This run uses the IHP SG13G2 PDK with a modified .lib file. The gates' delay, capacitance and power values were changed, so the results differ from those of the original IHP SG13G2. The other PDK files (.lef, .gds, wire RC) are unchanged.

$ cat src/rtl/simon_pkg.sv
// Shared constants and state encoding for the SIMON32/64 key expansion.
package simon_pkg;

  localparam int N = 16;
  localparam int M = 4;
  localparam int T = 32;

  // Symbol i of the z0 sequence lives at bit 61-i (leftmost character is bit 61).
  localparam logic [61:0]  Z0 = 62'b11111010001001010110000111001101111101000100101011000011100110;
  localparam logic [N-1:0] C  = 16'hFFFC;

  typedef enum logic {
    IDLE = 1'b0,
    RUN  = 1'b1
  } state_t;

endpackage

$ cat src/rtl/rightCircShift.sv
// Fixed-amount right circular shift of a WIDTH-bit word.
module rightCircShift #(
  parameter int WIDTH = 16,
  parameter int SHIFT = 1
) (
  input  logic [WIDTH-1:0] i_data,
  output logic [WIDTH-1:0] o_data
);

  assign o_data = (i_data >> SHIFT) | (i_data << (WIDTH - SHIFT));

endmodule

$ cat src/rtl/simon_key_step.sv
// One SIMON32/64 key-expansion step: derives the next window word from w0, w1, w3 and z.
module simon_key_step
  import simon_pkg::*;
(
  input  logic [N-1:0] i_w0,
  input  logic [N-1:0] i_w1,
  input  logic [N-1:0] i_w3,
  input  logic         i_z,
  output logic [N-1:0] o_new
);

  logic [N-1:0] w_ror3;
  logic [N-1:0] w_tmp;
  logic [N-1:0] w_ror1;

  rightCircShift #(.WIDTH(N), .SHIFT(3)) u_ror3 (
    .i_data (i_w3),
    .o_data (w_ror3)
  );

  assign w_tmp = w_ror3 ^ i_w1;

  rightCircShift #(.WIDTH(N), .SHIFT(1)) u_ror1 (
    .i_data (w_tmp),
    .o_data (w_ror1)
  );

  assign o_new = C ^ {{(N-1){1'b0}}, i_z} ^ i_w0 ^ w_tmp ^ w_ror1;

endmodule

$ cat src/rtl/simon_key_scheduler.sv
// Streams the 32 SIMON32/64 round keys over valid/ready from a latched 64-bit master key.
module simon_key_scheduler
  import simon_pkg::*;
(
  input  logic           clk,
  input  logic           rst_n,
  input  logic           i_start,
  input  logic           i_abort,
  input  logic [4*N-1:0] i_key,
  output logic           o_busy,
  output logic           o_rk_valid,
  input  logic           i_rk_ready,
  output logic [N-1:0]   o_rk_data,
  output logic [4:0]     o_rk_index,
  output logic           o_rk_last,
  output logic           o_done
);

  state_t       r_state;
  logic [N-1:0] r_w0, r_w1, r_w2, r_w3;
  logic [4:0]   r_index;
  logic         r_valid;
  logic         r_busy;
  logic         r_last;
  logic         r_done;

  logic         w_handshake;
  logic [5:0]   w_zIdx;
  logic         w_z;
  logic [N-1:0] w_new;

  assign w_handshake = r_valid & i_rk_ready;
  assign w_zIdx      = 6'd61 - {1'b0, r_index};
  assign w_z         = Z0[w_zIdx];

  simon_key_step u_step (
    .i_w0  (r_w0),
    .i_w1  (r_w1),
    .i_w3  (r_w3),
    .i_z   (w_z),
    .o_new (w_new)
  );

  // Abort takes priority over both start (in IDLE) and a same-cycle handshake (in RUN).
  always_ff @(posedge clk or negedge rst_n) begin
    if (!rst_n) begin
      r_state <= IDLE;
      r_w0    <= '0;
      r_w1    <= '0;
      r_w2    <= '0;
      r_w3    <= '0;
      r_index <= '0;
      r_valid <= 1'b0;
      r_busy  <= 1'b0;
      r_last  <= 1'b0;
      r_done  <= 1'b0;
    end else begin
      r_done <= 1'b0;
      case (r_state)
        IDLE: begin
          if (i_start && !i_abort) begin
            r_w0    <= i_key[N-1:0];
            r_w1    <= i_key[2*N-1:N];
            r_w2    <= i_key[3*N-1:2*N];
            r_w3    <= i_key[4*N-1:3*N];
            r_index <= '0;
            r_last  <= 1'b0;
            r_valid <= 1'b1;
            r_busy  <= 1'b1;
            r_state <= RUN;
          end
        end
        RUN: begin
          if (i_abort) begin
            r_state <= IDLE;
            r_valid <= 1'b0;
            r_busy  <= 1'b0;
            r_last  <= 1'b0;
          end else if (w_handshake) begin
            if (r_index == 5'(T-1)) begin
              r_state <= IDLE;
              r_valid <= 1'b0;
              r_busy  <= 1'b0;
              r_last  <= 1'b0;
              r_done  <= 1'b1;
            end else begin
              r_w0    <= r_w1;
              r_w1    <= r_w2;
              r_w2    <= r_w3;
              r_w3    <= w_new;
              r_index <= r_index + 5'd1;
              r_last  <= (r_index == 5'(T-2));
            end
          end
        end
        default: r_state <= IDLE;
      endcase
    end
  end

  assign o_busy     = r_busy;
  assign o_rk_valid = r_valid;
  assign o_rk_data  = r_w0;
  assign o_rk_index = r_index;
  assign o_rk_last  = r_last;
  assign o_done     = r_done;

endmodule

$ cat config.mk
export PLATFORM = ihp-sg13g2
export DESIGN_NAME = simon_key_scheduler
export DESIGN_NICKNAME = d
export VERILOG_FILES = /design/src/rtl/simon_pkg.sv /design/src/rtl/rightCircShift.sv /design/src/rtl/simon_key_step.sv /design/src/rtl/simon_key_scheduler.sv
export SDC_FILE = /design/constraint.sdc
export NUM_CORES = 1
export LEC_CHECK = 0
export BUFFER_PORTS_ARGS = -buffer_cell sg13g2_buf_2
export CAP_MARGIN = 30
export CORE_ASPECT_RATIO = 0.5
export CORE_MARGIN = 30
export CORE_UTILIZATION = 44
export DETAILED_ROUTE_END_ITERATION = 7
export LIB_FILES = /design/modified/sg13g2_stdcell_typ_1p20V_25C.lib
export PLACE_DENSITY = 0.71
export SYNTH_ARGS = -nofsm -noshare
export SYNTH_HDL_FRONTEND = slang
export SYNTH_SLANG_ARGS = --single-unit
export TNS_END_PERCENT = 50
$ cat constraint.sdc
create_clock -name clk -period 1.3 [get_ports clk]
set_clock_uncertainty 0.1 [all_clocks]
set_input_delay 0.13 -clock clk [delete_from_list [all_inputs] [get_ports clk]]
set_output_delay 0.13 -clock clk [all_outputs]
set_load 0.02 [all_outputs]
$ cat ihp-sg13g2_excerpts/config.mk
# Some lines of ihp-sg13g2/config.mk
# The design's config.mk overrides what is set with ?=.
export DONT_USE_CELLS += \
sg13g2_lgcp_1 \
sg13g2_sighold \
sg13g2_slgcp_1 \
sg13g2_dfrbp_2
export IO_PLACER_V ?= Metal2
export IO_PLACER_H ?= Metal3
export MIN_ROUTING_LAYER    ?= Metal2
export MAX_ROUTING_LAYER    ?= Metal5
$ cat ihp-sg13g2_excerpts/tech.lef
# Some lines of ihp-sg13g2/lef/sg13g2_tech.lef
LAYER Metal1
  TYPE ROUTING ;
  DIRECTION HORIZONTAL ;
  PITCH 0.42 ;
  WIDTH 0.16 ;
END Metal1
LAYER Metal2
  TYPE ROUTING ;
  DIRECTION VERTICAL ;
  PITCH 0.48 ;
  WIDTH 0.20 ;
END Metal2
LAYER Metal3
  TYPE ROUTING ;
  DIRECTION HORIZONTAL ;
  PITCH 0.42 ;
  WIDTH 0.20 ;
END Metal3
LAYER Metal4
  TYPE ROUTING ;
  DIRECTION VERTICAL ;
  PITCH 0.48 ;
  WIDTH 0.20 ;
END Metal4
LAYER Metal5
  TYPE ROUTING ;
  DIRECTION HORIZONTAL ;
  PITCH 0.42 ;
  WIDTH 0.20 ;
END Metal5
# Some lines of ihp-sg13g2/lef/sg13g2_stdcell.lef
SITE CoreSite
  CLASS CORE ;
  SIZE 0.48 BY 3.78 ;
END CoreSite
$ cat ihp-sg13g2_excerpts/setRC.tcl
# Some lines of ihp-sg13g2/setRC.tcl
# Resistance in kohm and capacitance in pF, per um of wire. Final timing uses extracted values instead.
set_layer_rc -layer Metal2 -resistance 2.53519E-03 -capacitance 1.69121E-04
set_layer_rc -layer Metal3 -resistance 1.54329E-03 -capacitance 1.82832E-04
set_layer_rc -layer Metal4 -resistance 6.31424E-04 -capacitance 1.66454E-04
set_layer_rc -layer Metal5 -resistance 6.84051E-04 -capacitance 8.57431E-05
set_wire_rc -signal -resistance 2.07259E-03 -capacitance 1.73072E-04
set_wire_rc -clock -resistance 2.48603E-03 -capacitance 1.44812E-04
$ cat ihp-sg13g2_excerpts/modified/cells.lib
/* modified .lib (not the original values) */
/* An excerpt, not the whole library; the values are the modified ones that the flow read. It holds,
   for a selection of cell families, the type with the most instances after synthesis of run 1. It
   also covers part of the worst setup path after synthesis of run 1. Some of that path's arcs have
   their delay table, with only the index points near the path's slews and loads. Where several
   tables fit an arc's edges, the slowest sets its delay; tables that set no delay on this path are
   left out. The other tables are samples, cut to their first index points. Other cells, attributes
   and tables are omitted. */
/* /design/modified/sg13g2_stdcell_typ_1p20V_25C.lib (modified) */
library (sg13g2_stdcell_typ_1p20V_25C) {
  delay_model : table_lookup;
  capacitive_load_unit (1,pf);
  leakage_power_unit : "1pW";
  time_unit : "1ns";
  voltage_unit : "1V";
  nom_voltage : 1.2;
  power_lut_template (POWER_7x7ds1) {
    variable_1 : input_transition_time;
    variable_2 : total_output_net_capacitance;
  }
  lu_table_template (TIMING_DELAY_7x7ds1) {
    variable_1 : input_net_transition;
    variable_2 : total_output_net_capacitance;
  }
  power_lut_template (passive_POWER_7x1ds1) {
    variable_1 : input_transition_time;
  }
  cell (sg13g2_a21oi_1) {
    area : 9.072;
    cell_leakage_power : 117.911;
    pin (Y) {
      direction : "output";
      function : "!((A1*A2)+B1)";
      max_capacitance : 0.3;
      internal_power () {
        related_pin : "B1";
        rise_power (POWER_7x7ds1) {
          index_1 ("0.0186, 0.0966");
          index_2 ("0.001, 0.0234");
          values ( \
            "0.00227092, 0.00272402", \
            "0.00221073, 0.00247201" \
          );
        }
      }
    }
    pin (A1) {
      direction : "input";
      capacitance : 0.00250155;
    }
    pin (A2) {
      direction : "input";
      capacitance : 0.00253108;
    }
    pin (B1) {
      direction : "input";
      capacitance : 0.00238898;
    }
  }
  cell (sg13g2_a21oi_2) {
    area : 14.5152;
    pin (Y) {
      direction : "output";
      function : "!((A1*A2)+B1)";
      max_capacitance : 0.6;
      timing () {
        related_pin : "A2";
        timing_sense : negative_unate;
        timing_type : combinational;
        cell_fall (TIMING_DELAY_7x7ds1) {
          index_1 ("0.0186, 0.0966");
          index_2 ("0.001, 0.0468, 0.078");
          values ( \
            "0.0423541, 0.143442, 0.210148", \
            "0.0714485, 0.182324, 0.249559" \
          );
        }
      }
    }
    pin (A1) {
      direction : "input";
      capacitance : 0.00482482;
    }
    pin (A2) {
      direction : "input";
      capacitance : 0.00504663;
    }
    pin (B1) {
      direction : "input";
      capacitance : 0.00468129;
    }
  }
  cell (sg13g2_and2_1) {
    area : 9.072;
    cell_leakage_power : 119.721;
    pin (X) {
      direction : "output";
      function : "(A*B)";
      max_capacitance : 0.3;
      timing () {
        related_pin : "A";
        timing_sense : positive_unate;
        timing_type : combinational;
        cell_rise (TIMING_DELAY_7x7ds1) {
          index_1 ("0.0186, 0.0966");
          index_2 ("0.001, 0.0234, 0.039");
          values ( \
            "0.0377896, 0.0769967, 0.101907", \
            "0.0561377, 0.0958996, 0.120767" \
          );
        }
      }
    }
    pin (A) {
      direction : "input";
      capacitance : 0.00264426;
    }
    pin (B) {
      direction : "input";
      capacitance : 0.00263756;
    }
  }
  cell (sg13g2_buf_1) {
    area : 7.2576;
    cell_leakage_power : 187.539;
    pin (X) {
      direction : "output";
      function : "A";
      max_capacitance : 0.3;
    }
    pin (A) {
      direction : "input";
      capacitance : 0.00221812;
    }
  }
  cell (sg13g2_buf_4) {
    area : 14.5152;
    pin (X) {
      direction : "output";
      function : "A";
      max_capacitance : 1.2;
      timing () {
        related_pin : "A";
        timing_sense : positive_unate;
        timing_type : combinational;
        cell_fall (TIMING_DELAY_7x7ds1) {
          index_1 ("0.0186, 0.0966");
          index_2 ("0.001, 0.0936");
          values ( \
            "0.0418379, 0.0848528", \
            "0.0668962, 0.110587" \
          );
        }
      }
    }
    pin (A) {
      direction : "input";
      capacitance : 0.00362811;
    }
  }
  cell (sg13g2_dfrbpq_1) {
    area : 48.9888;
    cell_leakage_power : 709.617;
    pin (Q) {
      direction : "output";
      function : "IQ";
      max_capacitance : 0.3;
      timing () {
        related_pin : "CLK";
        timing_sense : non_unate;
        timing_type : rising_edge;
        cell_rise (TIMING_DELAY_7x7ds1) {
          index_1 ("0.0186, 0.0966, 0.174");
          index_2 ("0.0234, 0.039, 0.0648");
          values ( \
            "0.157305, 0.188059, 0.239087", \
            "0.184388, 0.215225, 0.265999", \
            "0.202527, 0.233356, 0.284122" \
          );
        }
      }
    }
    pin (CLK) {
      direction : "input";
      capacitance : 0.00299125;
      internal_power () {
        rise_power (passive_POWER_7x1ds1) {
          index_1 ("0.0186, 0.0966, 0.174");
          values ( \
            "0.0114887, 0.0110869, 0.0111144" \
          );
        }
      }
    }
    pin (D) {
      direction : "input";
      capacitance : 0.00153319;
    }
    pin (RESET_B) {
      direction : "input";
      capacitance : 0.00549359;
    }
    ff (IQ,IQN) {
      clear : "RESET_B'";
      clocked_on : "CLK";
      next_state : "D";
    }
  }
  cell (sg13g2_inv_1) {
    area : 5.4432;
    cell_leakage_power : 81.2741;
    pin (Y) {
      direction : "output";
      function : "!(A)";
      max_capacitance : 0.3;
      timing () {
        related_pin : "A";
        timing_sense : negative_unate;
        timing_type : combinational;
        cell_rise (TIMING_DELAY_7x7ds1) {
          index_1 ("0.0186, 0.0966");
          index_2 ("0.001, 0.0234");
          values ( \
            "0.0156292, 0.0645216", \
            "0.0302734, 0.096808" \
          );
        }
      }
    }
    pin (A) {
      direction : "input";
      capacitance : 0.00240866;
    }
  }
  cell (sg13g2_mux2_1) {
    area : 18.144;
    cell_leakage_power : 206.925;
    pin (X) {
      direction : "output";
      function : "(!S*A0)+(S*A1)";
      max_capacitance : 0.3;
      timing () {
        related_pin : "S";
        timing_sense : negative_unate;
        timing_type : combinational;
        when : "(A0 * !A1)";
        cell_rise (TIMING_DELAY_7x7ds1) {
          index_1 ("0.0186, 0.0966");
          index_2 ("0.001, 0.0234");
          values ( \
            "0.0658703, 0.105338", \
            "0.0848519, 0.124379" \
          );
        }
      }
    }
    pin (A0) {
      direction : "input";
      capacitance : 0.00230786;
    }
    pin (A1) {
      direction : "input";
      capacitance : 0.00239423;
    }
    pin (S) {
      direction : "input";
      capacitance : 0.00419176;
    }
  }
  cell (sg13g2_nand2_1) {
    area : 7.2576;
    cell_leakage_power : 125.118;
    pin (Y) {
      direction : "output";
      function : "!(A*B)";
      max_capacitance : 0.3;
    }
    pin (A) {
      direction : "input";
      capacitance : 0.00245304;
    }
    pin (B) {
      direction : "input";
      capacitance : 0.0025314;
    }
  }
  cell (sg13g2_nand3_1) {
    area : 9.072;
    pin (Y) {
      direction : "output";
      function : "!(A*B*C)";
      max_capacitance : 0.3;
      timing () {
        related_pin : "B";
        timing_sense : negative_unate;
        timing_type : combinational;
        cell_fall (TIMING_DELAY_7x7ds1) {
          index_1 ("0.0186, 0.0966");
          index_2 ("0.001, 0.0234, 0.039");
          values ( \
            "0.0479833, 0.169779, 0.25348", \
            "0.0713708, 0.200759, 0.284882" \
          );
        }
      }
    }
    pin (A) {
      direction : "input";
      capacitance : 0.0024478;
    }
    pin (B) {
      direction : "input";
      capacitance : 0.00255807;
    }
    pin (C) {
      direction : "input";
      capacitance : 0.00253229;
    }
  }
  cell (sg13g2_nor2_1) {
    area : 7.2576;
    cell_leakage_power : 128.531;
    pin (Y) {
      direction : "output";
      function : "!(A+B)";
      max_capacitance : 0.3;
      timing () {
        related_pin : "A";
        timing_sense : negative_unate;
        timing_type : combinational;
        cell_rise (TIMING_DELAY_7x7ds1) {
          index_1 ("0.0186, 0.0966");
          index_2 ("0.001, 0.0234");
          values ( \
            "0.0406895, 0.167729", \
            "0.0636423, 0.197919" \
          );
        }
      }
    }
    pin (A) {
      direction : "input";
      capacitance : 0.0026758;
    }
    pin (B) {
      direction : "input";
      capacitance : 0.00256877;
    }
  }
  cell (sg13g2_o21ai_1) {
    area : 9.072;
    cell_leakage_power : 116.509;
    pin (Y) {
      direction : "output";
      function : "!((A1+A2)*B1)";
      max_capacitance : 0.3;
      timing () {
        related_pin : "A1";
        timing_sense : negative_unate;
        timing_type : combinational;
        cell_rise (TIMING_DELAY_7x7ds1) {
          index_1 ("0.0186, 0.0966, 0.174");
          index_2 ("0.001, 0.0234");
          values ( \
            "0.0507995, 0.169957", \
            "0.0724647, 0.194584", \
            "0.0865518, 0.215661" \
          );
        }
      }
      timing () {
        related_pin : "B1";
        timing_sense : negative_unate;
        timing_type : combinational;
        when : "(!A1 * A2)";
        cell_fall (TIMING_DELAY_7x7ds1) {
          index_1 ("0.0186, 0.0966");
          index_2 ("0.001, 0.0234, 0.039");
          values ( \
            "0.0232047, 0.09532, 0.144161", \
            "0.0390022, 0.125328, 0.174903" \
          );
        }
      }
    }
    pin (A1) {
      direction : "input";
      capacitance : 0.00249495;
    }
    pin (A2) {
      direction : "input";
      capacitance : 0.00247204;
    }
    pin (B1) {
      direction : "input";
      capacitance : 0.00237513;
    }
  }
  cell (sg13g2_or3_1) {
    area : 12.7008;
    cell_leakage_power : 108.511;
    pin (X) {
      direction : "output";
      function : "(A+B+C)";
      max_capacitance : 0.3;
      timing () {
        related_pin : "A";
        timing_sense : positive_unate;
        timing_type : combinational;
        cell_rise (TIMING_DELAY_7x7ds1) {
          index_1 ("0.0186, 0.0966");
          index_2 ("0.001, 0.0234, 0.039");
          values ( \
            "0.060683, 0.124265, 0.165353", \
            "0.0991155, 0.163068, 0.204118" \
          );
        }
      }
    }
    pin (A) {
      direction : "input";
      capacitance : 0.00215321;
    }
    pin (B) {
      direction : "input";
      capacitance : 0.00209793;
    }
    pin (C) {
      direction : "input";
      capacitance : 0.00199456;
    }
  }
  cell (sg13g2_xnor2_1) {
    area : 14.5152;
    cell_leakage_power : 329.156;
    pin (Y) {
      direction : "output";
      function : "!(A^B)";
      max_capacitance : 0.3;
      timing () {
        related_pin : "A";
        timing_sense : non_unate;
        timing_type : combinational;
        cell_rise (TIMING_DELAY_7x7ds1) {
          index_1 ("0.0186, 0.0966");
          index_2 ("0.001, 0.0234");
          values ( \
            "0.0380773, 0.13049", \
            "0.0573565, 0.153008" \
          );
        }
      }
      internal_power () {
        related_pin : "B";
        rise_power (POWER_7x7ds1) {
          index_1 ("0.0186, 0.0966");
          index_2 ("0.001, 0.0234");
          values ( \
            "0.00875013, 0.00871376", \
            "0.00837922, 0.00855263" \
          );
        }
      }
    }
    pin (A) {
      direction : "input";
      capacitance : 0.0047223;
    }
    pin (B) {
      direction : "input";
      capacitance : 0.00427418;
    }
  }
}
# results with the modified .lib
### Use of the excerpt's cells after synthesis of run 1

Cells by type:

| cell | count | area of all instances (µm²) |
|---|---|---|
| a21oi_1 | 117 | 1061.4 |
| dfrbpq_1 | 73 | 3576.2 |
| nor2_1 | 68 | 493.5 |
| and2_1 | 48 | 435.5 |
| xnor2_1 | 45 | 653.2 |
| mux2_1 | 16 | 290.3 |
| buf_1 | 15 | 108.9 |
| buf_4 | 13 | 188.7 |
| nand2_1 | 10 | 72.6 |
| o21ai_1 | 8 | 72.6 |
| nand3_1 | 4 | 36.3 |
| inv_1 | 4 | 21.8 |
| or3_1 | 2 | 25.4 |
| a21oi_2 | 1 | 14.5 |
| other types (13) | 29 | 342.8 |
| all cells | 453 | 7393.6 |

### Slew, load and delay along the worst setup path after synthesis of run 1

No wires, ideal clock.

| launch | value |
|---|---|
| kind | reg2reg |
| launch clock arrival | 0.0000 ns |

Arcs:

| cell | timing arc | edges | input transition (ns) | fanout | load capacitance (pF) | cell delay (ns) | arrival at the output (ns) |
|---|---|---|---|---|---|---|---|
| dfrbpq_1 | CLK->Q | rise->rise | 0.0000 | 2 | 0.0285 | 0.1610 | 0.1610 |
| buf_8 | A->X | rise->rise | 0.0878 | 10 | 0.0244 | 0.0661 | 0.2271 |
| nand3_1 | B->Y | rise->fall | 0.0193 | 2 | 0.0045 | 0.0671 | 0.2942 |
| o21ai_1 | A1->Y | fall->rise | 0.0659 | 1 | 0.0051 | 0.0862 | 0.3804 |
| a21oi_2 | A2->Y | rise->fall | 0.0684 | 2 | 0.0070 | 0.0749 | 0.4553 |
| buf_4 | A->X | fall->fall | 0.0467 | 10 | 0.0380 | 0.0682 | 0.5235 |
| buf_8 | A->X | fall->fall | 0.0295 | 10 | 0.0267 | 0.0518 | 0.5753 |
| mux2_1 | S->X | fall->rise | 0.0174 | 1 | 0.0024 | 0.0681 | 0.6434 |
| o21ai_1 | B1->Y | rise->fall | 0.0171 | 1 | 0.0015 | 0.0246 | 0.6680 |

| end of the path | value |
|---|---|
| arrival | 0.6680 ns |
| data required time | 1.1152 ns |
| slack | 0.4472 ns |

# results with the modified .lib
==> summary.txt, run 1 <==
Outcome
  – Status: finished with violations
  – Violated checks: max-fanout violations

Die
  – Std-Cell Rows: 24
  – Core area: approximately 17000 um^2
  – Total die area: 36900 um^2
  – Ports: 94
  – Initial Util: 44.6%
  – DIE WIDTH: 243 um
  – Tap Count: 0
  – Die Span Y: about 150 um

Timing
  – Final setup TNS: 0 ps
  – Final worst slack: about 280 ps
  – RSZ-0062 raised after global routing: no
  – Worst-Margin Slew: approximately 180 ps
  – Max-fanout violation count: 1
  – Slew Limit Fails: 0
  – Final Setup Violations: 0
  – Maximum clock rate: roughly 1 GHz
  – Period utilization: between 70% and 80%
  – Hold WS: 21.6 ps
  – Fin crit period: about 1000 ps
  – Relative max-transition margin: between 90% and 100%
  – Final Hold Viols: 0

Cells and area
  – ANT cells: 0
  – Area occupied by multi-input gates: approximately 3400 um^2
  – Register area: approximately 3600 um^2
  – Synth-to-layout area growth: 24.4%
  – Final Non-Filler Cells: 600
  – Commonest non-fill, non-tap cells in the layout: a21oi_1, buf_2, dfrbpq_1, nor2_1, buf_1
  – Commonest non-fill, non-tap cell in the layout: a21oi_1
  – Share of cells above drive strength 1: approximately a fifth
  – Nets: about 660
  – Fillers: between 900 and 1000

Placement
  – Dpl cells: 574
  – HPWL after detailed placement: ~14000 um
  – RD Place Congestion: ~0.49
  – PortBufs: 93
  – Worst slack, placed: roughly 260 ps

Critical path
  – Flop2flop setup slack: 280 ps
  – CP Cell Sequence: nand3_1 > o21ai_1 > a21oi_2 > buf_1 > buf_2 > buf_1 > nor2_1 > a21oi_1
  – Worst EP required: 1290 ps
  – Worst Setup End Kind: flip-flop
  – R2r startpoint: o_rk_index[3]$_DFFE_PN0P_
  – CP arrival: slightly above 1000 ps
  – WP buf/inv: 3
  – Crit-path most repeated cell: buf_1
  – Worst path top cell family by delay: buffers and inverters
  – Reg-to-reg endpoint: r_w1[15]$_DFFE_PN0P_
  – Max stage delay cell, worst path: dfrbpq_1
  – Crit-path max FO: 8
  – Reg2Reg Depth: 8
  – Crit path largest cell delay: 160 ps
  – Setup Crit Path Kind: reg -> reg
  – CP startpoint kind: flip-flop

Clocking
  – CTS tree: done
  – Clock Root Buffer: buf_8
  – CTS Buf Count: 17
  – # Post-CTS Setup Buffers: 0
  – Worst skew pair latency: between 150 and 200 ps
  – Clock sink total: 73
  – CTS H-tree lvls: 4
  – Clock slew at reported path FFs: roughly 20 ps
  – Max Buffers Root-to-Sink: 2

Global route
  – Initial antenna violation count: 0
  – Largest net degree at the start of global routing: 17
  – Vias in the first global route: about 3600
  – GRT Resource Usage Total: 6.15%
  – Global route overflow: 0
  – First-pass GRT wire length: around 25000 um

Drt
  – Detailed-route via count: 3531
  – Iteration-0 DRC Markers: 174
  – Routed wire length: approximately 17000 um
  – DRT antenna net count: 0
  – Drt pass-1 iters: 5
  – Residual DRC: 0
  – Drt wl/cell: 28.8 um
  – Vias per cell: approximately 6

Synth
  – Seq/Total Area, Yosys: a little under 50%
  – Mapped Cells: 453
  – Synthesized cell area: about 7400 um^2
  – Synth area leader: dfrbpq_1
  – Post-synth top area share: between 40% and 50%
  – YS warnings: 1
  – Syn Area/Cell: roughly 16 um^2
  – Area contributors post-synth: dfrbpq_1, a21oi_1, xnor2_1
  – Synthesis-stage register bit count: 73
  – Syn_nets: 522
  – Yosys cell types: 27

Pwr
  – Pwr Density: between 1000 and 1500 nW/um^2
  – Max IR drop VDD: ~16000 uV
  – Total power draw: 0.0103 W
  – Leak Pwr: 642 nW

Hold path
  – Min-Delay Endpoint: o_busy$_DFFE_PN0P_
  – Hold Path Depth: 4
  – HP Start: i_rk_ready
  – Min-delay worst type: in -> reg

Flow run
  – Max-cap violations: 0
[cells by family (layout without fill, tap and decap cells)]
group | count (synthesis) | after routing | synth area share, %
mux | 16 | 16 | 3.93
simple gates | 147 | 147 | 16.4
xor+xnor | 49 | 49 | 9.62
flops | 73 | 73 | 48.4
compound gates | 131 | 131 | 16.3
buf+inv | 37 | 184 | 5.35
[flip-flops by register name, summed over array words and instances, names as in the netlist]
register,count
o_rk_data,16
r_w3,16
r_state,1
r_w2,16
o_rk_index,5
o_done,1
o_rk_last,1
r_w1,16
o_busy,1
[stage by stage]
stage | utilization (%) | cell area [um^2]
finish | 55.5 | 9200
global route | 55.5 | 9200
CTS | 55.5 | 9200
detailed placement | 50.1 | 8320
global placement | 50.1 | 8320
floorplan | - | 7390
[worst max path at each step]
stage,from,to,slack [ps],depth (start not counted)
floorplan,o_rk_index[1]$_DFFE_PN0P_,r_w3[0]$_DFFE_PN0P_,450,8
global placement,r_state$_DFF_PN0_,r_w1[5]$_DFFE_PN0P_,270,8
detailed placement,r_state$_DFF_PN0_,r_w1[5]$_DFFE_PN0P_,260,8
CTS,r_state$_DFF_PN0_,r_w1[5]$_DFFE_PN0P_,250,8
global route,o_rk_index[4]$_DFFE_PN0P_,r_w2[13]$_DFFE_PN0P_,170,7
finish,o_rk_index[3]$_DFFE_PN0P_,r_w1[15]$_DFFE_PN0P_,280,8
[Yosys cell counts (all sizes together)]
| cell | number |
|---|---|
| a21oi | 118 |
| dfrbpq | 73 |
| nor2 | 69 |
| and2 | 48 |
| xnor2 | 45 |
| buf | 32 |
| mux2 | 16 |
| nand2 | 10 |
| o21ai | 8 |
| nor2b | 6 |
| inv | 5 |
| nand3 | 4 |
| xor2 | 4 |
| a22oi | 3 |
| and3 | 2 |
| nand2b | 2 |
| nand4 | 2 |
| or2 | 2 |
| or3 | 2 |
| a21o | 1 |
| a221oi | 1 |
[tightest hold or removal path, delay by kind of cell]
kind | cells | cell delay (ps)
simple gates | 1 | 20
buf+inv | 2 | 60
compound gates | 1 | 40
[power by group]
group          internal [W]  total [W]  switching (W)
logic               0.00144    0.00256        0.00112
registers           0.00402    0.00441       0.000394
clock network       0.00254    0.00332       0.000782
[layer usage]
layer	global-route usage [%]	wire, um
Metal5	0	0
Metal4	0	235
Metal3	10.2	7560
Metal2	14.9	9460
[what timing repair did]
action	CTS	global route
gates resized for setup	0	0
endpoints found under the hold margin	2	0
hold buffers	2	0
[final cells by class]
class	count	share of cell area, %
Clock buffer	24	9.25
Inverter	5	0.355
Sequential cell	73	38.9
Timing Repair Buffer	155	14.3
Multi-Input combinational cell	343	37.2
Note: power is estimated with default switching activity, not from simulation.
==> run 2, diff against run 1 <==
PLACE_DENSITY = 0.74   (was 0.71)
clock period = 0.9 ns   (was 1.3 ns; I/O delays follow)
# results with the modified .lib
==> run 2 against run 1 <==
The run still ends with max-fanout violations unresolved; wire length rose by 23%; clock-buffer cell count unchanged; hold slack lost 12 ps; clock power increased by 47%; critical path type unchanged; largest cell class is now multi-input combinational cells; largest power group unchanged.
==> summary.txt, run 2 (synthesis gave the netlist of run 1 again) <==
Global route
  – Vias in the first global route: between 3000 and 4000
  – GRT Resource Usage Total: around 7%
  – Global route overflow: 0
  – Initial antenna violation count: 0
  – First-pass GRT wire length: 28200 um
  – Largest net degree at the start of global routing: 17

Clocking
  – Worst skew pair latency: between 150 and 200 ps
  – CTS tree: done
  – Max Buffers Root-to-Sink: 2
  – Clock sink total: between 70 and 80
  – CTS Buf Count: 17
  – Clock slew at reported path FFs: approximately 20 ps
  – CTS H-tree lvls: 4
  – Clock Root Buffer: buf_8

Critical path
  – Crit-path most repeated cell: buf_1
  – Worst EP required: 890 ps
  – CP arrival: slightly below 900 ps
  – CP Cell Sequence: inv_4 > buf_1 > buf_1 > a21oi_1 > a21oi_2
  – Reg2Reg Depth: 5
  – CP startpoint kind: flip-flop
  – Worst Setup End Kind: flip-flop
  – Setup Crit Path Kind: reg -> reg
  – Max stage delay cell, worst path: dfrbpq_1
  – Crit-path max FO: 8
  – Crit path largest cell delay: approximately 150 ps

Pwr
  – Clk pwr share: between 30% and 40%
  – Max IR drop VDD: between 20000 and 30000 uV
  – Sw frac: a little under a quarter
  – Internal power: 0.0120 W
  – P_sw: between 0.003 and 0.004 W
  – Leak Pwr: ~620 nW
  – Combinational group share of total power: roughly 28%
  – Seq pwr share: 41.0%
  – Pwr Density: 1460 nW/um^2

Timing
  – Final Hold Viols: 0
  – Hold WS: 9.72 ps
  – Relative max-transition margin: between 90% and 100%
  – Worst-Margin Slew: around 170 ps
  – Final Setup Violations: 0
  – Slew Limit Fails: 0
  – Final worst slack: slightly above 9 ps
  – RSZ-0062 raised after global routing: yes
  – Max-fanout violation count: 1
  – Fin crit period: 891 ps
  – Final setup TNS: 0 ps
  – Period utilization: a little under 100%
  – Maximum clock rate: ~1.1 GHz

Drt
  – Routed Metal3 length: about 8400 um
  – Metal4 wire length: 1420 um
  – Iteration-0 DRC Markers: 373
  – DRT antenna net count: 0
  – Drt pass-1 iters: 4
  – Residual DRC: 0
  – WL Metal2: about 11000 um
  – Vias per cell: 6.21
  – Detailed-route via count: slightly above 4000
  – Drt wl/cell: around 32 um
  – Routed wire length: approximately 21000 um

Cells and area
  – Commonest non-fill, non-tap cell in the layout: buf_2
  – Nets: 724
  – Share of cells above drive strength 1: between 30% and 40%
  – ANT cells: 0
  – Commonest non-fill, non-tap cells in the layout: buf_2, a21oi_1, dfrbpq_1, and2_1, xnor2_1
  – Synth-to-layout area growth: 45.7%

Placement
  – HPWL after detailed placement: approximately 14000 um
  – Worst slack, placed: 25.3 ps
  – RD Place Congestion: 0.487
  – PortBufs: a little over 90

Die
  – Total die area: about 37000 um^2
  – Initial Util: 44.6%
  – Tap Count: 0
  – DIE WIDTH: approximately 240 um
  – Die Span Y: between 150 and 200 um
  – Std-Cell Rows: 24
  – Core area: between 15000 and 20000 um^2
  – Ports: 94

Hold path
  – Min-delay worst type: in -> reg
  – Hold Path Depth: 4

Outcome
  – Violated checks: max-fanout violations
  – Status: finished with violations

Flow run
  – Max-cap violations: 0
==> run 2: changes by cell type in the layout (fill, tap and decap cells not counted), sizes merged <==
cell	delta
buf	+20
dlygate4sd3	+40
==> run 2: final cells by class <==
| type | instances | area [um^2] |
|---|---|---|
| Inverter | 5 | 32.7 |
| Clock buffer | 24 | 851 |
| Multi-Input combinational cell | 343 | 3690 |
| Fill cell | 717 | 5820 |
| Timing Repair Buffer | 215 | 2630 |
| Sequential cell | 73 | 3580 |
==> run 2: final timing paths <==
path	endpoint	slack, ps	from
worst max-delay path	r_w1[3]$_DFFE_PN0P_	9	r_state$_DFF_PN0_
worst min-delay path	r_w3[11]$_DFFE_PN0P_	10	i_key[59]
worst max register to register	r_w1[3]$_DFFE_PN0P_	9	r_state$_DFF_PN0_
worst min register to register	r_w2[12]$_DFFE_PN0P_	120	r_w2[12]$_DFFE_PN0P_
max in group asynchronous	o_busy$_DFFE_PN0P_	390	rst_n
min in group asynchronous	r_w2[3]$_DFFE_PN0P_	30	rst_n
==> run 2: metrics by stage <==
step / cells / total power, W / instance area, um^2 / util, %
2_1_floorplan: 453 / 0.00901 / 7390 / -
3_3_place_gp: 590 / 0.0101 / 8530 / 51.4
3_5_place_dp: 591 / 0.0102 / 8540 / 51.5
4_1_cts: 657 / 0.0152 / 10100 / 60.7
5_1_grt: 660 / 0.0163 / 10800 / 64.9
6_report: 660 / 0.0158 / 10800 / 64.9
==> run 2: layer usage <==
metal	part of all wire, %	GRT usage [%]
Metal2	54	17.1
Metal3	40	10.5
Metal4	6.7	0.278
Metal5	0	0
==> run 2: worst max-delay path: cells and delay by family, from the launching register on <==
| family | cells | cell delay (ps) |
|---|---|---|
| flops | 1 | 150 |
| compound gates | 2 | 250 |
| buf+inv | 3 | 300 |
==> run 2: power by group through the flow <==
stage	Sequential (W)	Combinational (W)	Clock, W
after global routing	0.00653	0.00476	0.00502
after detailed placement	0.00638	0.00378	0
after floorplan	0.00629	0.00271	0
after global placement	0.00637	0.00369	0
final	0.00646	0.00443	0.00487
after CTS	0.00637	0.00394	0.00488
==> run 2: timing repair <==
item	in CTS	in global routing
setup buffers	0	3
resized for setup	1	107
endpoints found under the setup margin	2	60
hold buffers	42	0
pin swaps	1	14
endpoints found under the hold margin	42	0
==> run 3, diff against run 2 <==
CORE_UTILIZATION = 37   (was 44)
PLACE_DENSITY = 0.64   (was 0.74)
# results with the modified .lib
==> run 3 against run 2 <==
The flow still finishes with violations (max-fanout violations); critical path depth up 3; via count decreased by 8.9%; sequential share of layout area increased by 1.3 points; first-iteration DRC count fell by 51%; sequential power decreased by 1%; critical endpoint is now o_rk_data[4]$_DFFE_PN0P_.
==> summary.txt, run 3 (synthesis gave the netlist of run 1 again) <==
Global route
  – Largest net degree at the start of global routing: 17
  – Initial antenna violation count: 0
  – GR Util Metal4: less than 1%
  – Global route overflow: 0
  – GRT Metal2 Usage: ~14%
  – Vias in the first global route: 3993
  – Most crowded layer after global routing: Metal2
  – First-pass GRT wire length: around 27000 um
  – Metal3 Track Usage GR: 9.07%
  – GRT Resource Usage Total: roughly 5.8%

Cells and area
  – Share of cells above drive strength 1: between 20 and 30%
  – ANT cells: 0
  – Area occupied by multi-input gates: ~3600 um^2
  – Synth-to-layout area growth: 40.0%
  – Fillers: 1054
  – Commonest non-fill, non-tap cell in the layout: buf_2
  – Nets: around 720
  – Commonest non-fill, non-tap cells in the layout: buf_2, a21oi_1, dfrbpq_1, and2_1, xnor2_1
  – Register area: roughly 3600 um^2

Pwr
  – Combinational group share of total power: 27.1%
  – Clk pwr share: 31.4%
  – Pwr Density: around 1500 nW/um^2
  – Max IR drop VDD: 18800 uV
  – Sw frac: between 20 and 25%
  – P_sw: between 0.003 and 0.004 W
  – Leak Pwr: 826 nW
  – Seq pwr share: 41.5%
  – Internal power: approximately 0.012 W
  – Total power draw: 0.0153 W

Critical path
  – CP arrival: 860 ps
  – CP Cell Sequence: nand3_1 > o21ai_1 > a21oi_2 > buf_8 > buf_4 > buf_1 > nor2_2 > a21oi_1
  – WP buf/inv: 3
  – Max stage delay cell, worst path: dfrbpq_1
  – CP startpoint kind: flip-flop
  – Worst path top cell family by delay: compound AO/OA/AOI/OAI gates
  – Crit path largest cell delay: 130 ps
  – Worst EP required: ~890 ps
  – Setup Crit Path Kind: reg -> reg
  – Flop2flop setup slack: between 20 and 30 ps
  – Worst Setup End Kind: flip-flop
  – Crit-path max FO: 8

Die
  – Tap Count: 0
  – Core area: between 15000 and 20000 um^2
  – DIE WIDTH: ~260 um
  – Ports: between 90 and 100
  – Initial Util: between 30 and 40%
  – Total die area: 41600 um^2
  – Std-Cell Rows: 26
  – Die Span Y: roughly 160 um

Timing
  – RSZ-0062 raised after global routing: yes
  – Final Setup Violations: 0
  – Slew Limit Fails: 0
  – Max-fanout violation count: 1
  – Final setup TNS: 0 ps
  – Final Hold Viols: 0
  – Relative max-transition margin: 93.1%
  – Fin crit period: just under 900 ps
  – Worst-Margin Slew: 174 ps
  – Maximum clock rate: approximately 1.1 GHz
  – Period utilization: around 97%
  – Hold WS: roughly 11 ps

Clocking
  – CTS H-tree lvls: 4
  – CTS Buf Count: 17
  – Clock Root Buffer: buf_8
  – CTS tree: done
  – Clock sink total: 73
  – Max Buffers Root-to-Sink: 2
  – Worst skew pair latency: roughly 190 ps
  – Clock slew at reported path FFs: ~20 ps

Drt
  – WL Metal2: slightly above 10000 um
  – Drt wl/cell: 28.1 um
  – Vias per cell: ~5.7
  – Iteration-0 DRC Markers: 181
  – Residual DRC: 0
  – Routed wire length: 18500 um
  – Drt pass-1 iters: 4
  – Routed Metal3 length: between 7000 and 8000 um
  – Metal4 wire length: about 530 um
  – Detailed-route via count: between 3000 and 4000
  – DRT antenna net count: 0

Outcome
  – Violated checks: max-fanout violations
  – Status: finished with violations

Placement
  – RD Place Congestion: 0.487
  – HPWL after detailed placement: 14500 um
  – PortBufs: between 90 and 100

Hold path
  – Min-delay worst type: in -> reg

Flow run
  – Max-cap violations: 0
## run 3: cell type report
cell class	count	share of cell area [%]
Sequential cell	73	34.5
Multi-Input combinational cell	343	34.5
Timing Repair Buffer	213	22.4
Clock buffer	24	8.22
Inverter	5	0.316
## run 3: final timing paths
check | start | cells after the start | to
hold reg to reg | r_w3[2]$_DFFE_PN0P_ | 1 | r_w3[2]$_DFFE_PN0P_
hold / removal | i_key[7] | 3 | o_rk_data[7]$_DFFE_PN0P_
min in group asynchronous | rst_n | 2 | o_rk_data[0]$_DFFE_PN0P_
setup / recovery | o_rk_index[2]$_DFFE_PN0P_ | 8 | o_rk_data[4]$_DFFE_PN0P_
max in group asynchronous | rst_n | 4 | o_rk_data[8]$_DFFE_PN0P_
setup reg to reg | o_rk_index[2]$_DFFE_PN0P_ | 8 | o_rk_data[4]$_DFFE_PN0P_
## run 3: layer usage
layer / part of all wire (%) / vias up
Metal1: - / 1980
Metal2: 55 / 1681
Metal3: 42 / 72
Metal4: 2.9 / 0
Metal5: 0 / -
## run 3: repair_timing
item	in CTS	in global routing
resized for setup	2	60
cloned	0	0
hold buffers	41	0
pin swaps	2	7
hold endpoints to repair	40	0
endpoints found under the setup margin	1	54
setup buffers	0	2
## run 3: worst reg2reg max path: stages, from the launching register on
cell and delay [ps]:
dfrbpq_1 130, nand3_1 90, o21ai_1 90, a21oi_2 80, buf_8 70, buf_4 60
buf_1 60, nor2_2 60, a21oi_1 40
## run 3: metrics by stage
stage | instances | utilization, % | area (um^2) | setup WS (ps)
after floorplan | 453 | - | 7390 | 47.2
after global placement | 591 | 43.6 | 8530 | 26.1
after detailed placement | 591 | 43.6 | 8530 | 3.69
after CTS | 656 | 51.4 | 10100 | 13.1
after global routing | 658 | 52.9 | 10400 | -41.1
final | 658 | 52.9 | 10400 | 29.8
## run 3: power groups by stage
stage | logic [W] | registers (W) | clock network [W]
final | 0.00415 | 0.00637 | 0.00481
after global routing | 0.00452 | 0.00645 | 0.00498
after CTS | 0.00400 | 0.00635 | 0.00486
after detailed placement | 0.00383 | 0.00635 | 0
after global placement | 0.00378 | 0.00635 | 0
after floorplan | 0.00271 | 0.00629 | 0
